$ cat src/rtl/johnson_pkg.sv
// Shared constants and types for Johnson-code consumers.
package johnson_pkg;

  localparam int JC_W      = 8;
  localparam int JC_STATES = 16;
  localparam int JC_CW     = 4;

  typedef enum logic [1:0] {
    HUNT   = 2'd0,
    CHECK  = 2'd1,
    LOCKED = 2'd2
  } jc_state_t;

endpackage

$ cat src/rtl/johnson_code_decode.sv
// Combinational Johnson code checker and decoder: code word -> legal flag and state index.
import johnson_pkg::*;

module johnson_code_decode (
  input  logic [JC_W-1:0]  in_code,
  output logic             legal,
  output logic [JC_CW-1:0] count
);

  logic [JC_CW-1:0] ones;
  logic [JC_CW-1:0] edges;

  // Legal codes have at most one bit-to-bit transition; index comes from popcount and the top bit.
  always_comb begin
    ones  = '0;
    edges = '0;
    for (int unsigned i = 0; i < JC_W; i++) begin
      ones = ones + JC_CW'(in_code[i]);
    end
    for (int unsigned i = 0; i < JC_W - 1; i++) begin
      edges = edges + JC_CW'(in_code[i] ^ in_code[i+1]);
    end
    legal = (edges <= JC_CW'(1));
    if (in_code[JC_W-1] || (ones == '0)) begin
      count = ones;
    end else begin
      // 16 - p wraps naturally in 4 bits
      count = '0 - ones;
    end
  end

endmodule

$ cat src/rtl/johnson_decoder.sv
// Johnson code stream receiver: decode, sequence check, lock FSM and error counter.
import johnson_pkg::*;

module johnson_decoder #(
  parameter int LOCK_CNT = 4,
  parameter int ERR_W    = 8
) (
  input  logic             clk,
  input  logic             rst,
  input  logic             in_valid,
  input  logic [JC_W-1:0]  in_code,
  input  logic             err_clr,
  output logic             out_valid,
  output logic [JC_CW-1:0] out_count,
  output logic             code_err,
  output logic             seq_err,
  output logic             locked,
  output logic [ERR_W-1:0] err_cnt
);

  localparam logic [JC_CW-1:0] LOCK_V = JC_CW'(LOCK_CNT);

  jc_state_t        state;
  logic [JC_CW-1:0] ref_q;
  logic [JC_CW-1:0] run_q;

  logic             legal;
  logic [JC_CW-1:0] count;
  logic [JC_CW-1:0] ref_inc;
  logic [JC_CW-1:0] run_inc;
  logic             in_seq;
  logic             err_event;

  johnson_code_decode u_dec (
    .in_code (in_code),
    .legal   (legal),
    .count   (count)
  );

  // Sequence comparison and error detection for the current sample.
  always_comb begin
    ref_inc   = ref_q + JC_CW'(1);
    run_inc   = run_q + JC_CW'(1);
    in_seq    = (count == ref_inc);
    err_event = in_valid && (!legal || ((state != HUNT) && !in_seq));
  end

  // Lock FSM with registered outputs.
  always_ff @(posedge clk or posedge rst) begin
    if (rst) begin
      state     <= HUNT;
      ref_q     <= '0;
      run_q     <= '0;
      out_valid <= 1'b0;
      out_count <= '0;
      code_err  <= 1'b0;
      seq_err   <= 1'b0;
      locked    <= 1'b0;
    end else begin
      out_valid <= in_valid;
      code_err  <= 1'b0;
      seq_err   <= 1'b0;
      if (in_valid) begin
        if (!legal) begin
          out_count <= '0;
          code_err  <= 1'b1;
          run_q     <= '0;
          state     <= HUNT;
          locked    <= 1'b0;
        end else begin
          out_count <= count;
          ref_q     <= count;
          case (state)
            HUNT: begin
              run_q  <= '0;
              state  <= CHECK;
              locked <= 1'b0;
            end
            default: begin
              if (!in_seq) begin
                seq_err <= 1'b1;
                run_q   <= '0;
                state   <= CHECK;
                locked  <= 1'b0;
              end else if (state == CHECK) begin
                run_q <= run_inc;
                if (run_inc == LOCK_V) begin
                  state  <= LOCKED;
                  locked <= 1'b1;
                end
              end
            end
          endcase
        end
      end
    end
  end

  // Saturating error counter; clear wins over a simultaneous increment.
  always_ff @(posedge clk or posedge rst) begin
    if (rst) begin
      err_cnt <= '0;
    end else if (err_clr) begin
      err_cnt <= '0;
    end else if (err_event && (err_cnt != '1)) begin
      err_cnt <= err_cnt + ERR_W'(1);
    end
  end

endmodule

$ cat config.mk
export PLATFORM = asap7
export DESIGN_NAME = johnson_decoder
export DESIGN_NICKNAME = d
export VERILOG_FILES = /design/src/rtl/johnson_pkg.sv /design/src/rtl/johnson_code_decode.sv /design/src/rtl/johnson_decoder.sv
export SDC_FILE = /design/constraint.sdc
export NUM_CORES = 1
export LEC_CHECK = 0
export ABC_AREA = 1
export BUFFER_PORTS_ARGS = -buffer_cell BUFx2_ASAP7_75t_R
export CAP_MARGIN = 5
export CORE_AREA = 1 1 12.9 13.1
export CORNER = WC
export CTS_BUF_LIST = BUFx16f_ASAP7_75t_R
export CTS_CLUSTER_DIAMETER = 5
export CTS_CLUSTER_SIZE = 14
export DETAILED_ROUTE_END_ITERATION = 12
export DIE_AREA = 0 0 13.9 14.1
export PLACE_DENSITY = 0.4
export SLEW_MARGIN = 10
export SYNTH_ARGS = -nofsm -noshare
export SYNTH_HDL_FRONTEND = slang
export SYNTH_SLANG_ARGS = --single-unit
$ cat constraint.sdc
# times in ps, capacitances in fF
create_clock -name clk -period 1021 [get_ports clk]
set_input_delay 204.2 -clock clk [delete_from_list [all_inputs] [get_ports clk]]
set_output_delay 204.2 -clock clk [all_outputs]
set_load 0.5 [all_outputs]
$ cat asap7_excerpts/config.mk
# Excerpt of asap7/config.mk
# The design's config.mk overrides what is set with ?=.
export DONT_USE_CELLS          = *x1p*_ASAP7* *xp*_ASAP7*
export DONT_USE_CELLS          += SDF* ICG*
export IO_PLACER_H             ?= M4
export IO_PLACER_V             ?= M5
export MIN_ROUTING_LAYER       ?= M2
export MIN_CLK_ROUTING_LAYER   ?= M4
export MAX_ROUTING_LAYER       ?= M7
$ cat asap7_excerpts/tech.lef
# Excerpt of asap7/lef/asap7_tech_1x_201209.lef
LAYER M2
  TYPE ROUTING ;
  DIRECTION HORIZONTAL ;
  WIDTH 0.018 ;
  PITCH 0.045 0.036 ;
END M2
LAYER M3
  TYPE ROUTING ;
  DIRECTION VERTICAL ;
  PITCH 0.036 ;
  WIDTH 0.018 ;
END M3
LAYER M4
  TYPE ROUTING ;
  DIRECTION HORIZONTAL ;
  PITCH 0.048 ;
  WIDTH 0.024 ;
END M4
LAYER M5
  TYPE ROUTING ;
  DIRECTION VERTICAL ;
  PITCH 0.048 ;
  WIDTH 0.024 ;
END M5
LAYER M6
  TYPE ROUTING ;
  DIRECTION HORIZONTAL ;
  PITCH 0.064 ;
  WIDTH 0.032 ;
END M6
LAYER M7
  TYPE ROUTING ;
  DIRECTION VERTICAL ;
  PITCH 0.064 ;
  WIDTH 0.032 ;
  TYPE ROUTING ;
  DIRECTION VERTICAL ;
END M7
# Excerpt of asap7/lef/asap7sc7p5t_28_R_1x_220121a.lef
SITE asap7sc7p5t
  CLASS CORE ;
  SIZE 0.054 BY 0.270 ;
END asap7sc7p5t
$ cat asap7_excerpts/setRC.tcl
# Excerpt of asap7/setRC.tcl
# Resistance in kohm and capacitance in fF, per um of wire. Final timing uses extracted values instead.
set_layer_rc -layer M2 -resistance 4.62311E-02 -capacitance 1.84542E-01
set_layer_rc -layer M3 -resistance 3.63251E-02 -capacitance 1.53955E-01
set_layer_rc -layer M4 -resistance 2.03083E-02 -capacitance 1.89434E-01
set_layer_rc -layer M5 -resistance 1.93005E-02 -capacitance 1.71593E-01
set_layer_rc -layer M6 -resistance 1.18619E-02 -capacitance 1.76146E-01
set_layer_rc -layer M7 -resistance 1.25311E-02 -capacitance 1.47030E-01
set_wire_rc -signal -resistance 3.23151E-02 -capacitance 1.73323E-01
set_wire_rc -clock -resistance 5.13971E-02 -capacitance 1.44549E-01
$ cat asap7_excerpts/cells.lib
/* Parts of the Liberty data used for synthesis and timing (excerpt, values as in the source).
   Cells: for some kinds of gate, the type with the most instances after synthesis (run 1). Some
   cells of the worst setup path after synthesis (run 1) are included. Some of that path's arcs have
   their delay table, with only the index points near the path's slews and loads. Of an arc's
   conditions, only those that set its delay on the path are kept. Units and nominal conditions, the
   same in each file, are given once. Everything else is left out. */
/* asap7/lib/NLDM/asap7sc7p5t_AO_RVT_SS_nldm_211120.lib.gz */
library (asap7sc7p5t_AO_RVT_SS_nldm_211120) {
  delay_model : table_lookup;
  capacitive_load_unit (1,ff);
  leakage_power_unit : "1pW";
  time_unit : "1ps";
  voltage_unit : "1V";
  nom_temperature : 100;
  nom_voltage : 0.63;
  operating_conditions (PVT_0P63V_100C) {
    process : 1;
    temperature : 100;
    voltage : 0.63;
  }
  lu_table_template (delay_template_7x7_x1) {
    variable_1 : input_net_transition;
    variable_2 : total_output_net_capacitance;
  }
  cell (AOI21x1_ASAP7_75t_R) {
    area : 0.11664;
    pin (Y) {
      direction : output;
      function : "(!A1 * !B) + (!A2 * !B)";
      timing () {
        related_pin : "A2";
        timing_sense : negative_unate;
        timing_type : combinational;
        cell_rise (delay_template_7x7_x1) {
          index_1 ("10, 20, 40");
          index_2 ("5.76, 11.52");
          values ( \
            "48.3105, 84.7338", \
            "50.951, 87.3792", \
            "55.9967, 92.5412" \
          );
        }
      }
    }
    pin (A1) {
      direction : input;
      capacitance : 1.02945;
      rise_capacitance : 1.02081;
      fall_capacitance : 1.02945;
    }
    pin (A2) {
      direction : input;
      capacitance : 0.885352;
      rise_capacitance : 0.885352;
      fall_capacitance : 0.883103;
    }
    pin (B) {
      direction : input;
      capacitance : 1.06635;
      rise_capacitance : 1.06635;
      fall_capacitance : 1.06424;
    }
  }
}
/* asap7/lib/NLDM/asap7sc7p5t_INVBUF_RVT_SS_nldm_220122.lib.gz */
library (asap7sc7p5t_INVBUF_RVT_SS_nldm_211120) {
  lu_table_template (delay_template_7x7_x1) {
    variable_1 : input_net_transition;
    variable_2 : total_output_net_capacitance;
  }
  cell (BUFx12f_ASAP7_75t_R) {
    area : 0.26244;
    pin (Y) {
      direction : output;
      function : "A";
      timing () {
        related_pin : "A";
        timing_sense : positive_unate;
        timing_type : combinational;
        cell_fall (delay_template_7x7_x1) {
          index_1 ("5, 10");
          index_2 ("5.76, 11.52");
          values ( \
            "23.6918, 27.183", \
            "25.4986, 28.969" \
          );
        }
      }
    }
    pin (A) {
      direction : input;
      capacitance : 2.17579;
      rise_capacitance : 2.17579;
      fall_capacitance : 2.17482;
    }
  }
  cell (INVx1_ASAP7_75t_R) {
    area : 0.04374;
    leakage_power () {
      value : 707.158;
    }
    pin (Y) {
      direction : output;
      function : "!A";
      timing () {
        related_pin : "A";
        timing_sense : negative_unate;
        timing_type : combinational;
        cell_fall (delay_template_7x7_x1) {
          index_1 ("40, 80, 160");
          index_2 ("0.72, 1.44");
          values ( \
            "17.9629, 23.5335", \
            "24.2246, 32.2549", \
            "32.7812, 43.8698" \
          );
        }
      }
    }
    pin (A) {
      direction : input;
      capacitance : 0.578766;
      rise_capacitance : 0.578766;
      fall_capacitance : 0.578112;
    }
  }
}
/* asap7/lib/NLDM/asap7sc7p5t_OA_RVT_SS_nldm_211120.lib.gz */
library (asap7sc7p5t_OA_RVT_SS_nldm_211120) {
  lu_table_template (delay_template_7x7_x1) {
    variable_1 : input_net_transition;
    variable_2 : total_output_net_capacitance;
  }
  cell (OAI21x1_ASAP7_75t_R) {
    area : 0.11664;
    leakage_power () {
      value : 1909.21;
    }
    pin (Y) {
      direction : output;
      function : "(!A1 * !A2) + (!B)";
      timing () {
        related_pin : "A2";
        timing_sense : negative_unate;
        timing_type : combinational;
        cell_fall (delay_template_7x7_x1) {
          index_1 ("20, 40, 80, 160");
          index_2 ("0.72, 1.44, 2.88");
          values ( \
            "14.9205, 18.25, 24.5321", \
            "18.8855, 22.7291, 29.7873", \
            "24.6344, 29.6402, 38.1555", \
            "32.2809, 39.1273, 50.472" \
          );
        }
      }
    }
    pin (A1) {
      direction : input;
      capacitance : 1.02824;
      rise_capacitance : 1.02824;
      fall_capacitance : 1.01848;
    }
    pin (A2) {
      direction : input;
      capacitance : 0.874367;
      rise_capacitance : 0.874367;
      fall_capacitance : 0.872499;
    }
    pin (B) {
      direction : input;
      capacitance : 1.16756;
      rise_capacitance : 1.16664;
      fall_capacitance : 1.16756;
    }
  }
}
/* asap7/lib/NLDM/asap7sc7p5t_SEQ_RVT_SS_nldm_220123.lib */
library (asap7sc7p5t_SEQ_RVT_SS_nldm_220123) {
  cell (DFFASRHQNx1_ASAP7_75t_R) {
    area : 0.37908;
    leakage_power () {
      value : 4004.39;
    }
    pin (QN) {
      direction : output;
      function : "IQN";
    }
    pin (CLK) {
      direction : input;
      capacitance : 0.433982;
      rise_capacitance : 0.433982;
      fall_capacitance : 0.433396;
    }
    pin (D) {
      direction : input;
      capacitance : 0.527811;
      rise_capacitance : 0.527811;
      fall_capacitance : 0.521693;
    }
    pin (RESETN) {
      direction : input;
      capacitance : 0.704025;
      rise_capacitance : 0.704025;
      fall_capacitance : 0.701066;
    }
    pin (SETN) {
      direction : input;
      capacitance : 1.02641;
      rise_capacitance : 1.02641;
      fall_capacitance : 1.0259;
    }
    ff (IQN,IQNN) {
      clear : "!SETN";
      clocked_on : "CLK";
      next_state : "!D";
      preset : "!RESETN";
    }
  }
}
/* asap7/lib/NLDM/asap7sc7p5t_SIMPLE_RVT_SS_nldm_211120.lib.gz */
library (asap7sc7p5t_SIMPLE_RVT_SS_nldm_211120) {
  lu_table_template (delay_template_7x7_x1) {
    variable_1 : input_net_transition;
    variable_2 : total_output_net_capacitance;
  }
  cell (FAx1_ASAP7_75t_R) {
    area : 0.20412;
    pin (CON) {
      direction : output;
      function : "(!A * !B) + (!A * !CI) + (!B * !CI)";
    }
    pin (SN) {
      direction : output;
      function : "(A * B * !CI) + (A * !B * CI) + (!A * B * CI) + (!A * !B * !CI)";
      timing () {
        related_pin : "CON";
        timing_sense : negative_unate;
        timing_type : combinational_fall;
        when : "(A * B * !CI)";
        cell_fall (delay_template_7x7_x1) {
          index_1 ("80, 160, 320");
          index_2 ("0.72, 1.44");
          values ( \
            "32.0357, 40.5144", \
            "42.3928, 54.2927", \
            "56.4104, 72.7694" \
          );
        }
      }
    }
    pin (A) {
      direction : input;
      capacitance : 1.68142;
      rise_capacitance : 1.68142;
      fall_capacitance : 1.67812;
    }
    pin (B) {
      direction : input;
      capacitance : 1.83977;
      rise_capacitance : 1.83875;
      fall_capacitance : 1.83977;
    }
    pin (CI) {
      direction : input;
      capacitance : 1.3961;
      rise_capacitance : 1.3915;
      fall_capacitance : 1.3961;
    }
  }
  cell (NAND2x1_ASAP7_75t_R) {
    area : 0.08748;
    leakage_power () {
      value : 1019.9;
    }
    pin (Y) {
      direction : output;
      function : "(!A) + (!B)";
      timing () {
        related_pin : "A";
        timing_sense : negative_unate;
        timing_type : combinational;
        cell_rise (delay_template_7x7_x1) {
          index_1 ("10, 20, 40, 80");
          index_2 ("0.72, 1.44");
          values ( \
            "16.7544, 21.5823", \
            "20.3222, 25.1208", \
            "27.0473, 32.5429", \
            "36.5192, 44.0199" \
          );
        }
      }
    }
    pin (A) {
      direction : input;
      capacitance : 0.924899;
      rise_capacitance : 0.924899;
      fall_capacitance : 0.89242;
    }
    pin (B) {
      direction : input;
      capacitance : 0.924444;
      rise_capacitance : 0.924352;
      fall_capacitance : 0.924444;
    }
  }
  cell (NOR2x1_ASAP7_75t_R) {
    area : 0.08748;
    leakage_power () {
      value : 1352.53;
    }
    pin (Y) {
      direction : output;
      function : "(!A * !B)";
    }
    pin (A) {
      direction : input;
      capacitance : 0.940205;
      rise_capacitance : 0.913092;
      fall_capacitance : 0.940205;
    }
    pin (B) {
      direction : input;
      capacitance : 0.955654;
      rise_capacitance : 0.955654;
      fall_capacitance : 0.953931;
    }
  }
  cell (XOR2x1_ASAP7_75t_R) {
    area : 0.17496;
    pin (Y) {
      direction : output;
      function : "(A * !B) + (!A * B)";
      timing () {
        related_pin : "A";
        timing_sense : positive_unate;
        timing_type : combinational;
        when : "!B";
        cell_fall (delay_template_7x7_x1) {
          index_1 ("40, 80, 160");
          index_2 ("0.72, 1.44, 2.88");
          values ( \
            "43.2839, 46.3489, 51.4362", \
            "51.2158, 54.4366, 59.7483", \
            "61.947, 65.3416, 71.0557" \
          );
        }
      }
    }
    pin (A) {
      direction : input;
      capacitance : 1.40758;
      rise_capacitance : 1.40758;
      fall_capacitance : 1.39127;
    }
    pin (B) {
      direction : input;
      capacitance : 1.41527;
      rise_capacitance : 1.41527;
      fall_capacitance : 1.36887;
    }
  }
}
### Word-level counts from Yosys, hierarchy flattened

Cells that the tools add are included.

* logic and storage cells: 78
* input port bits: 12
* output and inout bits: 16
* bits in registers: 26

* $add $sub $neg: 17
* bitwise operators: 7
* magnitude comparators: 1
* reductions and logical operators: 14
* multiplexer cells: 24
* eq/ne operators: 6

Operators by type and width (count)
* 4-bit by 1-bit adder with 4-bit output: 6
* 4-bit adder: 6
* 4-bit two-way mux: 6
* 8-bit two-way mux: 2
* 1-bit two-way mux: 11
* 2-bit two-way mux: 5
* 4-bit by 1-bit adder with 4-bit output, second input constant: 2
* 8-bit by 1-bit adder with 8-bit output, second input constant: 1
* 4-bit by 2-bit != test with 1-bit output, second input constant: 2
* 8-bit != test, second input constant: 1
* 1-bit XOR: 7
* 4-bit by 3-bit equality test with 1-bit output, second input constant: 1
* 4-bit equality test: 1
* 4-bit by 1-bit less-or-equal comparator with 1-bit output, second input constant: 1
* 4-bit logical NOT: 1
* 2-bit AND reduction: 2
* 2-bit nonzero test: 2
* 1-bit by 4-bit subtractor with 4-bit output, first input constant: 1
* 1-bit logical AND: 3
* 3-bit AND reduction: 1
* 1-bit by 1-bit adder with 2-bit output: 1
* 2-bit by 1-bit equality test with 1-bit output, second input constant: 1
* 1-bit logical NOT: 2
* 2-bit logical NOT: 1
* 1-bit logical OR: 2

### Longest topological paths before layout

Gate-level depths: netlist (run 1).

* word-level depth: 18
* gate-level depth with buffers: 22
* mapped depth without buffers: 19

### Hierarchy

A second synthesis (run 1) with hierarchy kept.

* cells, all modules: 240
* area, all modules: 31.566 µm²

Modules (own cells, without submodules)
* johnson_decoder: instances 1, seq. area each 9.477 µm², cells each 182, area an instance 25.369 µm²
* johnson_code_decode: instances 1, seq. area each 0.000 µm², cells each 58, area an instance 6.196 µm²

### Least setup slack after synthesis (run 1)

No wires, ideal clock.

* path kind: input to register
* from: input in_code[0]
* to: register err_cnt[1]
* arrival time: 1056.9 ps
* slack: -72.4 ps
* required time: 984.5 ps
* cell stages on the path: 21
* path buffers: 2
* setup time: 36.5 ps
* cell sequence: BUFx12f > XOR2x2 > FAx1 > INVx1 > FAx1 > INVx1 > FAx1 > INVx1 > FAx1 > BUFx6f > AOI21x1 > XOR2x1 > XOR2x2 > NAND2x1 > NAND2x1 > NOR2x1 > NAND2x1 > OAI21x1 > AOI21x1 > OAI21x1 > NAND2x2

* longest elaborated chain between the ends: 17
* elaborated cells between the ends (all ways): 27
* classes of those cells: add/sub (14); order compare (1); eq/ne (1); mux (1); bitwise (1); reduce/logical (9)

Ends and longest elaborated chain
* start, declared: line johnson_decoder.sv:11 `input logic [JC_W-1:0] in_code,`
* parallel branches: the longest is 13 deep, another holds 4-bit by 1-bit adder with 4-bit output
* 1-bit logical OR (*): line johnson_decoder.sv:45 `err_event = in_valid && (!legal || ((state != HUNT) && !in_seq));`
* 1-bit logical AND (*): line johnson_decoder.sv:45
* 1-bit logical AND (*): line johnson_decoder.sv:105 `end else if (err_event && (err_cnt != '1)) begin`
* 2-bit nonzero test (no line) (*)
* end signal, assigned: line johnson_decoder.sv:106 `err_cnt <= err_cnt + ERR_W'(1);`
* end, declared: line johnson_decoder.sv:18 `output logic [ERR_W-1:0] err_cnt`

Mark *: on every way between the ends.
A chain may end at the register's enable or synchronous reset.

### Worst setup path after layout (run 1)

* from: input in_code[1]
* to: register run_q[1]

* longest elaborated chain between the ends: 14
* elaborated cells between the ends (all ways): 26
* classes of those cells: add/sub (14); order compare (1); eq/ne (2); mux (4); bitwise (2); reduce/logical (3)

Ends and longest elaborated chain
* parallel branches: the longest is 14 deep, another holds 4-bit by 1-bit adder with 4-bit output
* end signal, assigned: line johnson_decoder.sv:86 `run_q <= run_inc;`
* end, declared: line johnson_decoder.sv:25 `logic [JC_CW-1:0] run_q;`

Several ways; the timed one is not identified.

### The excerpt's cells in the synthesized netlist (run 1)

Instances and area
* INVx1: count 46, area of all instances 2.012 µm²
* NAND2x1: count 29, area of all instances 2.537 µm²
* OAI21x1: count 27, area of all instances 3.149 µm²
* DFFASRHQNx1: count 25, area of all instances 9.477 µm²
* NOR2x1: count 25, area of all instances 2.187 µm²
* AOI21x1: count 18, area of all instances 2.100 µm²
* FAx1: count 7, area of all instances 1.429 µm²
* BUFx12f: count 2, area of all instances 0.525 µm²
* XOR2x1: count 2, area of all instances 0.350 µm²
* other types (20): count 86, area of all instances 10.600 µm²
* total: count 267, area of all instances 34.365 µm²

### Slew, load and delay along the worst setup path after synthesis (run 1)

No wires, ideal clock.

* path kind: input to register
* arrival at the input port: 204.2 ps

Arcs
* BUFx12f: arc A -> Y, edges fall -> fall, slew at the input 0.0 ps, load capacitance 9.50 fF, cell delay 24.2 ps, arrival at the output 228.4 ps
* XOR2x2: arc B -> Y, edges fall -> rise, slew at the input 16.1 ps, load capacitance 2.38 fF, cell delay 55.8 ps, arrival at the output 284.2 ps
* FAx1: arc CI -> CON, edges rise -> fall, slew at the input 26.4 ps, load capacitance 1.12 fF, cell delay 30.6 ps, arrival at the output 314.8 ps
* FAx1: arc CON -> SN, edges fall -> rise, slew at the input 40.6 ps, load capacitance 0.58 fF, cell delay 26.5 ps, arrival at the output 341.3 ps
* INVx1: arc A -> Y, edges rise -> fall, slew at the input 51.7 ps, load capacitance 1.40 fF, cell delay 25.7 ps, arrival at the output 367.1 ps
* FAx1: arc CI -> CON, edges fall -> rise, slew at the input 26.7 ps, load capacitance 3.34 fF, cell delay 68.2 ps, arrival at the output 435.2 ps
* FAx1: arc CON -> SN, edges rise -> fall, slew at the input 124.4 ps, load capacitance 0.58 fF, cell delay 35.7 ps, arrival at the output 471.0 ps
* INVx1: arc A -> Y, edges fall -> rise, slew at the input 44.3 ps, load capacitance 1.39 fF, cell delay 27.3 ps, arrival at the output 498.3 ps
* FAx1: arc CI -> CON, edges rise -> fall, slew at the input 32.1 ps, load capacitance 2.82 fF, cell delay 47.7 ps, arrival at the output 546.0 ps
* INVx1: arc A -> Y, edges fall -> rise, slew at the input 70.9 ps, load capacitance 1.39 fF, cell delay 33.3 ps, arrival at the output 579.4 ps
* FAx1: arc CI -> SN, edges rise -> rise, slew at the input 39.9 ps, load capacitance 1.12 fF, cell delay 72.4 ps, arrival at the output 651.8 ps
* BUFx6f: arc A -> Y, edges rise -> rise, slew at the input 78.6 ps, load capacitance 5.23 fF, cell delay 44.8 ps, arrival at the output 696.6 ps
* AOI21x1: arc A2 -> Y, edges rise -> fall, slew at the input 21.1 ps, load capacitance 1.39 fF, cell delay 18.0 ps, arrival at the output 714.7 ps
* XOR2x1: arc A -> Y, edges fall -> fall, slew at the input 57.7 ps, load capacitance 1.69 fF, cell delay 50.8 ps, arrival at the output 765.5 ps
* XOR2x2: arc A -> Y, edges fall -> rise, slew at the input 38.9 ps, load capacitance 2.80 fF, cell delay 64.0 ps, arrival at the output 829.5 ps
* NAND2x1: arc B -> Y, edges rise -> fall, slew at the input 29.2 ps, load capacitance 0.89 fF, cell delay 16.5 ps, arrival at the output 846.0 ps
* NAND2x1: arc A -> Y, edges fall -> rise, slew at the input 17.9 ps, load capacitance 0.96 fF, cell delay 21.1 ps, arrival at the output 867.1 ps
* NOR2x1: arc B -> Y, edges rise -> fall, slew at the input 25.1 ps, load capacitance 2.06 fF, cell delay 24.1 ps, arrival at the output 891.3 ps
* NAND2x1: arc A -> Y, edges fall -> rise, slew at the input 29.5 ps, load capacitance 0.87 fF, cell delay 24.6 ps, arrival at the output 915.9 ps
* OAI21x1: arc A2 -> Y, edges rise -> fall, slew at the input 26.8 ps, load capacitance 1.84 fF, cell delay 21.6 ps, arrival at the output 937.4 ps
* AOI21x1: arc A2 -> Y, edges fall -> rise, slew at the input 29.6 ps, load capacitance 6.99 fF, cell delay 61.2 ps, arrival at the output 998.6 ps
* OAI21x1: arc A2 -> Y, edges rise -> fall, slew at the input 108.7 ps, load capacitance 1.73 fF, cell delay 35.0 ps, arrival at the output 1033.6 ps
* NAND2x2: arc A -> Y, edges fall -> rise, slew at the input 39.6 ps, load capacitance 0.53 fF, cell delay 23.3 ps, arrival at the output 1056.9 ps

* arrival time: 1056.9 ps
* required time: 984.5 ps
* slack: -72.4 ps

==> flow_metrics.tcl, run 1 <==
set metrics [dict create \
    leakagePower_nw 436 \
    post-route-drc-count 0 \
    n_fill_cell 714 \
    io_buffers 27 \
    start_kind "primary input" \
    synthArstFlopShare 1.00 \
    report.final.slew_viol_count 0 \
    ys_seq_area_frac 0.276 \
    overflow 0 \
    drt-vias-per-instance 5.20 \
    clockRootBuffer "BUFx16f" \
    row_count 44 \
    power.density_nw_per_um2 3190 \
    htreeDepth 1 \
    hp-class "flop to flop" \
    whs_ps 81.5 \
    clock_latency_ps 53 \
    fin_util 0.308 \
    ctsHoldBuffers 0 \
    clkSinkCount 25 \
    yosysUniqueCellTypes 29 \
    grt_pass1_wl_um 1040 \
    yosys_most_used_dff "DFFASRHQNx1" \
    fin_crit_ps 1012 \
    setup_viol 0 \
    crit_fanout 5 \
    finalSetupTns_ps 0 \
    dpl.hpwl_um 509 \
    grt_pass1_vias 2308 \
    synth_area_per_cell_um2 0.129 \
    vias 2273 \
    cp.arrival_ps 1033 \
    final_nets 369 \
    clock_path_buffers 2 \
    final.period_utilization 0.992 \
    area_growth_pct 26.1 \
    grt_usage 0.0403 \
    crit_type "primary input to flop" \
    power_frac_clock 0.187 \
    ys.warnings.count 1 \
    grt_max_degree 26 \
    p_sw_w 0.0000605 \
    drive_gt1_frac 0.364 \
    p_sw_frac 0.438 \
    netlist_instances 267 \
    peakVddDrop_v 0.000829 \
    dieArea_um2 196 \
    cts_made_buffers 3 \
    worst_pin_slew_ps 176 \
    max_cap_violations 0 \
    postRouteWirelength_um 601 \
    io_pins 28 \
    coreArea_um2 140 \
    path_clk_slew_ps 17 \
    dr.pass1.iters 2 \
    fp.dieW_um 13.9 \
    combPwrFrac 0.625 \
    postRouteAntennaNets 0 \
    antennaDiodeCount 0 \
    drt_iter0_markers 27 \
    skew_ps 3.58 \
    pwr-share-seq 0.188 \
    start_util 0.245 \
    p_int_w 0.0000771 \
    synth_seq_cells 25 \
    fmax_mhz 988 \
    worst_setup_path_end_kind "flop" \
    hold_viol 0 \
    syn_area_um2 34.4 \
    die_h_um 14.1 \
    status "finished, final reports clean" \
    wl_per_cell_um 1.38 \
    slew_headroom 0.449 \
    worstPathRequired_ps 1042 \
    globalplace.congestion 0.502 \
    rsz0062_at_grt "yes" \
    cts_tree "done" \
]
area by class of cell:
cell class	instances	area (um2)	area share
tie cells	25	1.09	0.0252
repair buffers	62	5.18	0.119
flip-flops and latches	25	9.48	0.219
inverters	51	2.33	0.0538
multi-input cells	182	21.6	0.499
clock buffers	3	0.962	0.0222
well taps	88	2.57	0.0592
clock inverters	1	0.117	0.00269
routing by layer:
layer	vias up	GRT usage	routed length [um]
M6	0	0	0
M2	1267	0.0905	247
M7	-	0	0
M1	939	-	-
M3	46	0.0857	318
M5	0	0.0116	16
M4	21	0.00648	18
synthesized netlist by cell type, types with 2 or more instances:
| cell | n | share of area |
|---|---|---|
| OAI21x1 | 27 | 0.092 |
| NAND2x1 | 29 | 0.074 |
| INVx1 | 46 | 0.059 |
| NAND2x2 | 13 | 0.055 |
| XOR2x2 | 14 | 0.065 |
| INVx2 | 4 | 0.0068 |
| BUFx6f | 4 | 0.017 |
| NOR2x1 | 25 | 0.064 |
| XNOR2x2 | 4 | 0.019 |
| DFFASRHQNx1 | 25 | 0.28 |
| FAx1 | 7 | 0.042 |
| OA21x2 | 5 | 0.015 |
| NOR2x2 | 3 | 0.013 |
| BUFx12f | 2 | 0.015 |
| AO21x1 | 10 | 0.025 |
| AND3x1 | 6 | 0.015 |
| XOR2x1 | 2 | 0.010 |
| AOI21x1 | 18 | 0.061 |
| BUFx2 | 2 | 0.0042 |
| AND2x2 | 9 | 0.023 |
| NAND3x1 | 4 | 0.019 |
path summary, 6_finish.rpt:
path | from | endpoint | slack [ps] | depth (start not counted)
worst max register to register | ref_q[0] | run_q[1] | 494 | 12
min in group asynchronous | rst | code_err | 222 | 3
worst min register to register | state[0] | state[0] | 82 | 1
worst max-delay path | in_code[1] | run_q[1] | 9 | 20
max in group asynchronous | rst | out_count[0] | 762 | 3
worst min-delay path | state[0] | state[0] | 82 | 1
critical path, stage by stage:
cell	delay, ps
BUFx12f	19
XOR2x2	45
FAx1	103
INVx1	30
FAx1	73
INVx1	29
FAx1	43
INVx1	32
FAx1	84
AOI21x1	32
XOR2x1	48
XOR2x2	65
NAND2x1	18
NAND2x1	21
NOR2x1	30
OAI21x1	25
OAI21x1	32
BUFx3	44
OA21x2	39
NOR2x1	16
per-stage QoR:
| stage | setup WS [ps] | std cells | total power, W | area [um2] |
|---|---|---|---|---|
| floorplan | -72.4 | 291 | 0.0000947 | 35.4 |
| global placement | -61.6 | 425 | 0.000110 | 40.9 |
| detailed placement | -57.6 | 425 | 0.000110 | 40.9 |
| CTS | -1.90 | 429 | 0.000136 | 42.0 |
| global route | -42.3 | 437 | 0.000145 | 43.3 |
| finish | 8.68 | 437 | 0.000138 | 43.3 |
registers in the layout, summed over array words and instances (netlist names):
register   flops
code_err       1
locked         1
out_count      4
out_valid      1
ref_q          4
err_cnt        8
seq_err        1
state          1
run_q          4
cells in the final DEF, fill, tap and decap left out, types with 5 or more instances in the layout:
cell and count:
BUFx2 53, AND3x1 6, TIEHIx1 25, AOI21x1 18
NAND2x2 19, NOR2x1 25, FAx1 7, XOR2x2 14
AND2x2 9, OA21x2 5, INVx1 46, AO21x1 10
OAI21x1 27, DFFASRHQNx1 25, NAND2x1 23
power groups by stage:
stage / registers (W) / logic [W] / clock network [W]
after global routing: 0.0000262 / 0.0000917 / 0.0000271
final: 0.0000259 / 0.0000863 / 0.0000258
after floorplan: 0.0000259 / 0.0000688 / 0
after detailed placement: 0.0000263 / 0.0000839 / 0
after CTS: 0.0000260 / 0.0000841 / 0.0000264
after global placement: 0.0000263 / 0.0000837 / 0
repair_timing:
action	in CTS	in global routing
gates resized for setup	0	14
setup buffers	0	8
setup endpoints to repair	1	14
pin swaps	0	24
gates cloned	0	0
kinds of logic after synthesis:
logic type | after synthesis | share of synthesized area
other | 1 | 0.00127
adder cells (fa/ha/maj) | 7 | 0.0416
flip-flops | 25 | 0.276
XOR/XNOR | 20 | 0.0942
AO/OA/AOI/OAI | 62 | 0.201
AND/OR/NAND/NOR | 93 | 0.282
buffers and inverters | 59 | 0.104
No activity file was read; power rests on OpenSTA's default activity.
==> run 2, diff against run 1 <==
Settings changed: ABC_CLOCK_PERIOD_IN_PS from default to 1021, CELL_PAD_IN_SITES_DETAIL_PLACEMENT from default to 2, CELL_PAD_IN_SITES_GLOBAL_PLACEMENT from default to 2, CORE_AREA 1 1 12.9 13.1 to 1 1 11.9 12.1, DIE_AREA 0 0 13.9 14.1 to 0 0 12.9 13.1, PLACE_DENSITY 0.4 to 0.64.
==> flow_metrics.tcl, run 2 (synthesis gave the netlist of run 1 again) <==
set metrics [dict create \
    status "finished with violations" \
    violations "negative setup slack" \
    fp.dieW_um 12.9 \
    fin_crit_ps 1033 \
    grt_pass1_wl_um 1110 \
    start_util 0.293 \
    skew_ps 2.85 \
    grt_max_degree 26 \
    finalSetupTns_ps -65.3 \
    regMostFlops "err_cnt" \
    clkSinkCount 25 \
    final_cell_mix "50 x BUFx2, 47 x INVx1, 27 x OAI21x1, 25 x DFFASRHQNx1, 25 x TIEHIx1" \
    cts_made_buffers 3 \
    peakVddDrop_v 0.00143 \
    drt_iter0_markers 25 \
    p_int_w 0.0000818 \
    clockRootBuffer "BUFx16f" \
    io_buffers 27 \
    postRouteWirelength_um 644 \
    dieArea_um2 169 \
    largest_reg_flops 8 \
    io_pins 28 \
    area_growth_pct 28.8 \
    hp-class "flop to flop" \
    drive_gt1_frac 0.388 \
    p_sw_frac 0.433 \
    row_count 40 \
    drt-vias-per-instance 5.34 \
    dr.pass1.iters 3 \
    overflow 0 \
    worst_pin_slew_ps 176 \
    clock_latency_ps 52 \
    worstPathRequired_ps 1039 \
    slew_headroom 0.450 \
    coreArea_um2 117 \
    final_common_cell "BUFx2" \
    timing.final.ws_setup_ps -12.1 \
    combPwrFrac 0.654 \
    setup_viol 7 \
    final.period_utilization 1.01 \
    rsz0062_at_grt "yes" \
    final_nets 373 \
    grt_usage 0.0501 \
    dp_worst_setup_slack_ps -78.4 \
    crit_fanout 7 \
    start_kind "primary input" \
    grt_pass1_vias 2404 \
    crit_type "primary input to flop" \
    globalplace.congestion 0.490 \
    clock_path_buffers 2 \
    power_frac_clock 0.168 \
    postRouteAntennaNets 0 \
    worst_setup_path_end_kind "flop" \
    wl_per_cell_um 1.49 \
    hold_viol 0 \
    ctsHoldBuffers 0 \
    leakagePower_nw 459 \
    stdcell_count 433 \
    fmax_mhz 968 \
    power.density_nw_per_um2 3280 \
    antennaDiodeCount 0 \
    pwr-share-seq 0.178 \
    cts_tree "done" \
    dp_cells 418 \
    htreeDepth 1 \
    path_clk_slew_ps 17 \
    die_h_um 13.1 \
    vias 2311 \
    report.final.slew_viol_count 0 \
    dpl.hpwl_um 545 \
    post-route-drc-count 0 \
    cp.arrival_ps 1052 \
    max_cap_violations 0 \
    p_sw_w 0.0000629 \
    fin_util 0.377 \
]
run 2: cell types whose count changed in the layout (fill, tap and decap cells not counted), sizes merged:
cell  previous run  this run
BUF             65        69
run 2: area by class of cell:
type | count | area [um2]
inverters | 51 | 2.33
tie cells | 25 | 1.09
flip-flops and latches | 25 | 9.48
well taps | 80 | 2.33
clock inverters | 1 | 0.0437
repair buffers | 66 | 5.92
clock buffers | 3 | 0.962
fillers | 746 | 73.0
multi-input cells | 182 | 22.1
run 2: what timing repair did:
action / CTS / global route
setup buffers: 6 / 5
endpoints found under the setup margin: 13 / 15
gates resized for setup: 10 / 22
pin swaps: 17 / 19
gates cloned: 0 / 1
run 2: worst paths after layout:
check	slack, ps	start	cells past startpoint	endpoint
max in group asynchronous	761	rst	3	out_count[0]
hold / removal	81	state[0]	1	state[0]
setup reg to reg	478	ref_q[0]	14	err_cnt[7]
setup / recovery	-12	in_code[0]	22	err_cnt[7]
hold reg to reg	81	state[0]	1	state[0]
min in group asynchronous	221	rst	3	err_cnt[2]
run 2: per-layer routing:
| metal | up-vias | global-route usage | wire length [um] |
|---|---|---|---|
| M4 | 15 | 0.0142 | 26 |
| M7 | - | 0 | 0 |
| M6 | 0 | 0 | 0 |
| M1 | 945 | - | - |
| M2 | 1304 | 0.109 | 255 |
| M5 | 0 | 0.00944 | 13 |
| M3 | 47 | 0.110 | 348 |
run 2: power by group through the flow:
stage	combinational [W]	clock, W	sequential (W)
after floorplan	0.0000688	0	0.0000259
after global placement	0.0000847	0	0.0000263
after detailed placement	0.0000856	0	0.0000263
after CTS	0.0000893	0.0000249	0.0000260
after global routing	0.000101	0.0000255	0.0000263
final	0.0000949	0.0000244	0.0000259
run 2: critical path, cell delays in order:
cell and delay, ps:
BUFx12f 19, BUFx2 50, XOR2x2 67, XOR2x2 46, FAx1 97, FAx1 55, INVx1 30, FAx1 93
NOR2x2 33, AND2x4 36, NOR2x1 21, INVx1 23, BUFx2 36, NAND2x2 21, XOR2x1 36, NAND2x1 18
AOI21x1 26, OAI21x1 24, AOI21x1 24, BUFx6f 46, NAND2x2 19, NAND2x2 20
run 2: metrics by stage:
step | instance area (um2) | hold slack (ps) | total power [W]
finish | 44.3 | 81.2 | 0.000145
global route | 44.3 | 85.7 | 0.000153
CTS | 42.7 | 82.4 | 0.000140
detailed placement | 40.7 | 82.4 | 0.000112
global placement | 40.7 | 81.6 | 0.000111
floorplan | 35.4 | 78.1 | 0.0000947
==> run 3, diff against run 2 <==
Settings changed: CORE_AREA 1 1 11.9 12.1 to 1 1 11.4 11.6, DIE_AREA 0 0 12.9 13.1 to 0 0 12.4 12.6, PLACE_DENSITY 0.64 to 0.65, SYNTH_HIERARCHICAL from default to 1, SYNTH_MINIMUM_KEEP_SIZE from default to 0.
==> flow_metrics.tcl, run 3 <==
set metrics [dict create \
    final_nets 336 \
    worstPathRequired_ps 1042 \
    r2r_start "ref_q[1]" \
    fmax_mhz 1020 \
    dr.pass1.iters 3 \
    final_common_cell "BUFx2" \
    yosys.area_share.simple 0.304 \
    cp-startpoint "in_code[3]" \
    timing.final.ws_setup_ps 38.4 \
    fin_crit_ps 983 \
    area_growth_pct 27.6 \
    synth_comb_area_leader "simple AND/OR/NAND/NOR gates" \
    path_clk_slew_ps 18 \
    clock_path_buffers 2 \
    skew_ps 3.04 \
    start_util 0.297 \
    post-route-drc-count 0 \
    vias 2117 \
    synth_compound_area_frac 0.199 \
    power.density_nw_per_um2 2890 \
    final.period_utilization 0.962 \
    hp-class "flop to flop" \
    yosysUniqueCellTypes 34 \
    io_buffers 27 \
    synth_xor_area_frac 0.0721 \
    coreArea_um2 106 \
    grt_max_degree 26 \
    setup_viol 0 \
    antennaDiodeCount 0 \
    wl_per_cell_um 1.47 \
    r2r_end "run_q[1]" \
    dpl.hpwl_um 486 \
    cp.arrival_ps 1004 \
    crit_fanout 8 \
    clockRootBuffer "BUFx16f" \
    crit_type "primary input to flop" \
    htreeDepth 1 \
    design_power_total_w 0.000116 \
    final_cell_mix "48 x BUFx2, 39 x INVx1, 25 x OAI21x1, 25 x DFFASRHQNx1, 25 x TIEHIx1" \
    hold_viol 0 \
    synth_area_per_cell_um2 0.132 \
    ys_seq_area_frac 0.300 \
    cts_made_buffers 3 \
    ff2ff_path_depth 9 \
    yosys-top-cells-count "42 x INVx1, 25 x DFFASRHQNx1, 25 x OAI21x1" \
    dieArea_um2 156 \
    globalplace.congestion 0.520 \
    peakVddDrop_v 0.000887 \
    drt_iter0_markers 40 \
    die_h_um 12.6 \
    finalSetupTns_ps 0 \
    postRouteAntennaNets 0 \
    synth_seq_cells 25 \
    leakagePower_nw 407 \
    drive_gt1_frac 0.367 \
    grt_usage 0.0498 \
    cts_tree "done" \
    yosys_most_used_dff "DFFASRHQNx1" \
    syn_area_um2 31.6 \
    synth_top_area_frac 0.300 \
    netlist_instances 240 \
    ys.warnings.count 33 \
    synthTopCellsByArea "DFFASRHQNx1 30%, OAI21x1 9.2%, NAND2x1 6.1%, INVx1 5.8%, NOR2x1 5.8%" \
    fp.dieW_um 12.4 \
    drt-vias-per-instance 5.36 \
    postRouteWirelength_um 581 \
    report.final.slew_viol_count 0 \
    io_pins 28 \
    slew_headroom 0.407 \
    dp_worst_setup_slack_ps -146 \
    whs_ps 82.7 \
    n_fill_cell 662 \
    yosys.area.top_type "DFFASRHQNx1" \
    clock_latency_ps 52 \
    status "finished, final reports clean" \
    yosysMostFrequentCell "INVx1" \
    grt_pass1_vias 2284 \
    synth_adder_area_share 0.0300 \
    clkSinkCount 25 \
    overflow 0 \
    ctsHoldBuffers 0 \
    endpoint "err_cnt[1]" \
    largest_reg_flops 8 \
    synthArstFlopShare 1.00 \
    start_kind "primary input" \
    worst_setup_path_end_kind "flop" \
    reg2reg_slack_ps 556 \
    regMostFlops "err_cnt" \
    worst_pin_slew_ps 190 \
    row_count 38 \
    grt_pass1_wl_um 1040 \
    rsz0062_at_grt "yes" \
    max_cap_violations 0 \
]
-- run 3: cell types whose count changed after synthesis, sizes merged, moves of 2 or more --
cell   previous run  this run
AOI21            18        12
XNOR2             4         6
FA                7         4
NAND3             4         9
AND2             10         7
OAI21            27        25
AND3              6         4
AO22              0         3
NAND2            42        32
XOR2             16         8
OR2               0         2
INV              51        45
-- run 3: routing by layer --
| metal | share of wire | wire length, um | GRT usage | up-vias |
|---|---|---|---|---|
| M7 | 0 | 0 | 0 | - |
| M6 | 0 | 0 | 0 | 0 |
| M5 | 0.029 | 17 | 0.0155 | 0 |
| M4 | 0.045 | 26 | 0.0117 | 16 |
| M3 | 0.50 | 289 | 0.101 | 49 |
| M2 | 0.43 | 248 | 0.114 | 1183 |
| M1 | - | - | - | 869 |
-- run 3: cell type report --
cell class                      instances  area, um2  share of cell area
Multi-Input combinational cell        162       19.2               0.477
Sequential cell                        25       9.48               0.235
Timing Repair Buffer                   58       4.67               0.116
Inverter                               45       2.57              0.0637
Tap cell                               76       2.22              0.0550
Tie cell                               25       1.09              0.0271
Clock buffer                            3      0.962              0.0239
Clock inverter                          1     0.0875             0.00217
-- run 3: worst min path at each step --
stage / startpoint / to / slack, ps / depth (start not counted)
2_1_floorplan: state[0] / state[0] / 77 / 1
3_3_place_gp: state[0] / state[0] / 81 / 1
3_5_place_dp: state[0] / state[0] / 82 / 1
4_1_cts: state[0] / state[0] / 82 / 1
5_1_grt: state[0] / state[0] / 85 / 1
6_report: state[0] / state[0] / 83 / 1
-- run 3: cells by family (layout without fill, tap and decap cells) --
| group | count (synthesis) | after routing |
|---|---|---|
| AND/OR/NAND/NOR | 87 | 87 |
| AO/OA/AOI/OAI | 56 | 56 |
| buffers and inverters | 52 | 107 |
| flip-flops | 25 | 25 |
| XOR/XNOR | 14 | 14 |
| adder cells (fa/ha/maj) | 5 | 5 |
| other | 1 | 25 |
-- run 3: timing repair --
item	4_1_cts	5_1_grt
endpoints found under the setup margin	14	14
gates resized for setup	0	1
pin swaps	5	5
setup buffers	4	2
-- run 3: through the flow --
step           cell area, um2  instances  utilization
2_1_floorplan            33.2        264            -
3_3_place_gp             38.7        385        0.364
3_5_place_dp             38.7        385        0.364
4_1_cts                  40.1        393        0.377
5_1_grt                  40.3        395        0.379
6_report                 40.3        395        0.379
-- run 3: worst max-delay path, stage by stage --
cell        delay [ps]
BUFx3               38
CKINVDCx16          15
FAx1                90
FAx1               104
INVx1               31
FAx1                67
BUFx3               39
XNOR2x2             56
INVx2               19
OR3x1               30
OAI21x1             30
XOR2x1              46
NAND2x1             29
NAND2x1             25
NOR2x2              21
BUFx6f              27
AOI21x1             14
OAI21x1             21
BUFx6f              40
NAND3x1             24
NAND2x2             24
-- run 3: power by group --
| group | switching (W) | leakage, nW | internal [W] |
|---|---|---|---|
| sequential | 0.00000536 | 49.8 | 0.0000215 |
| clock | 0.00000893 | 22.6 | 0.0000163 |
| combinational | 0.0000330 | 335 | 0.0000309 |
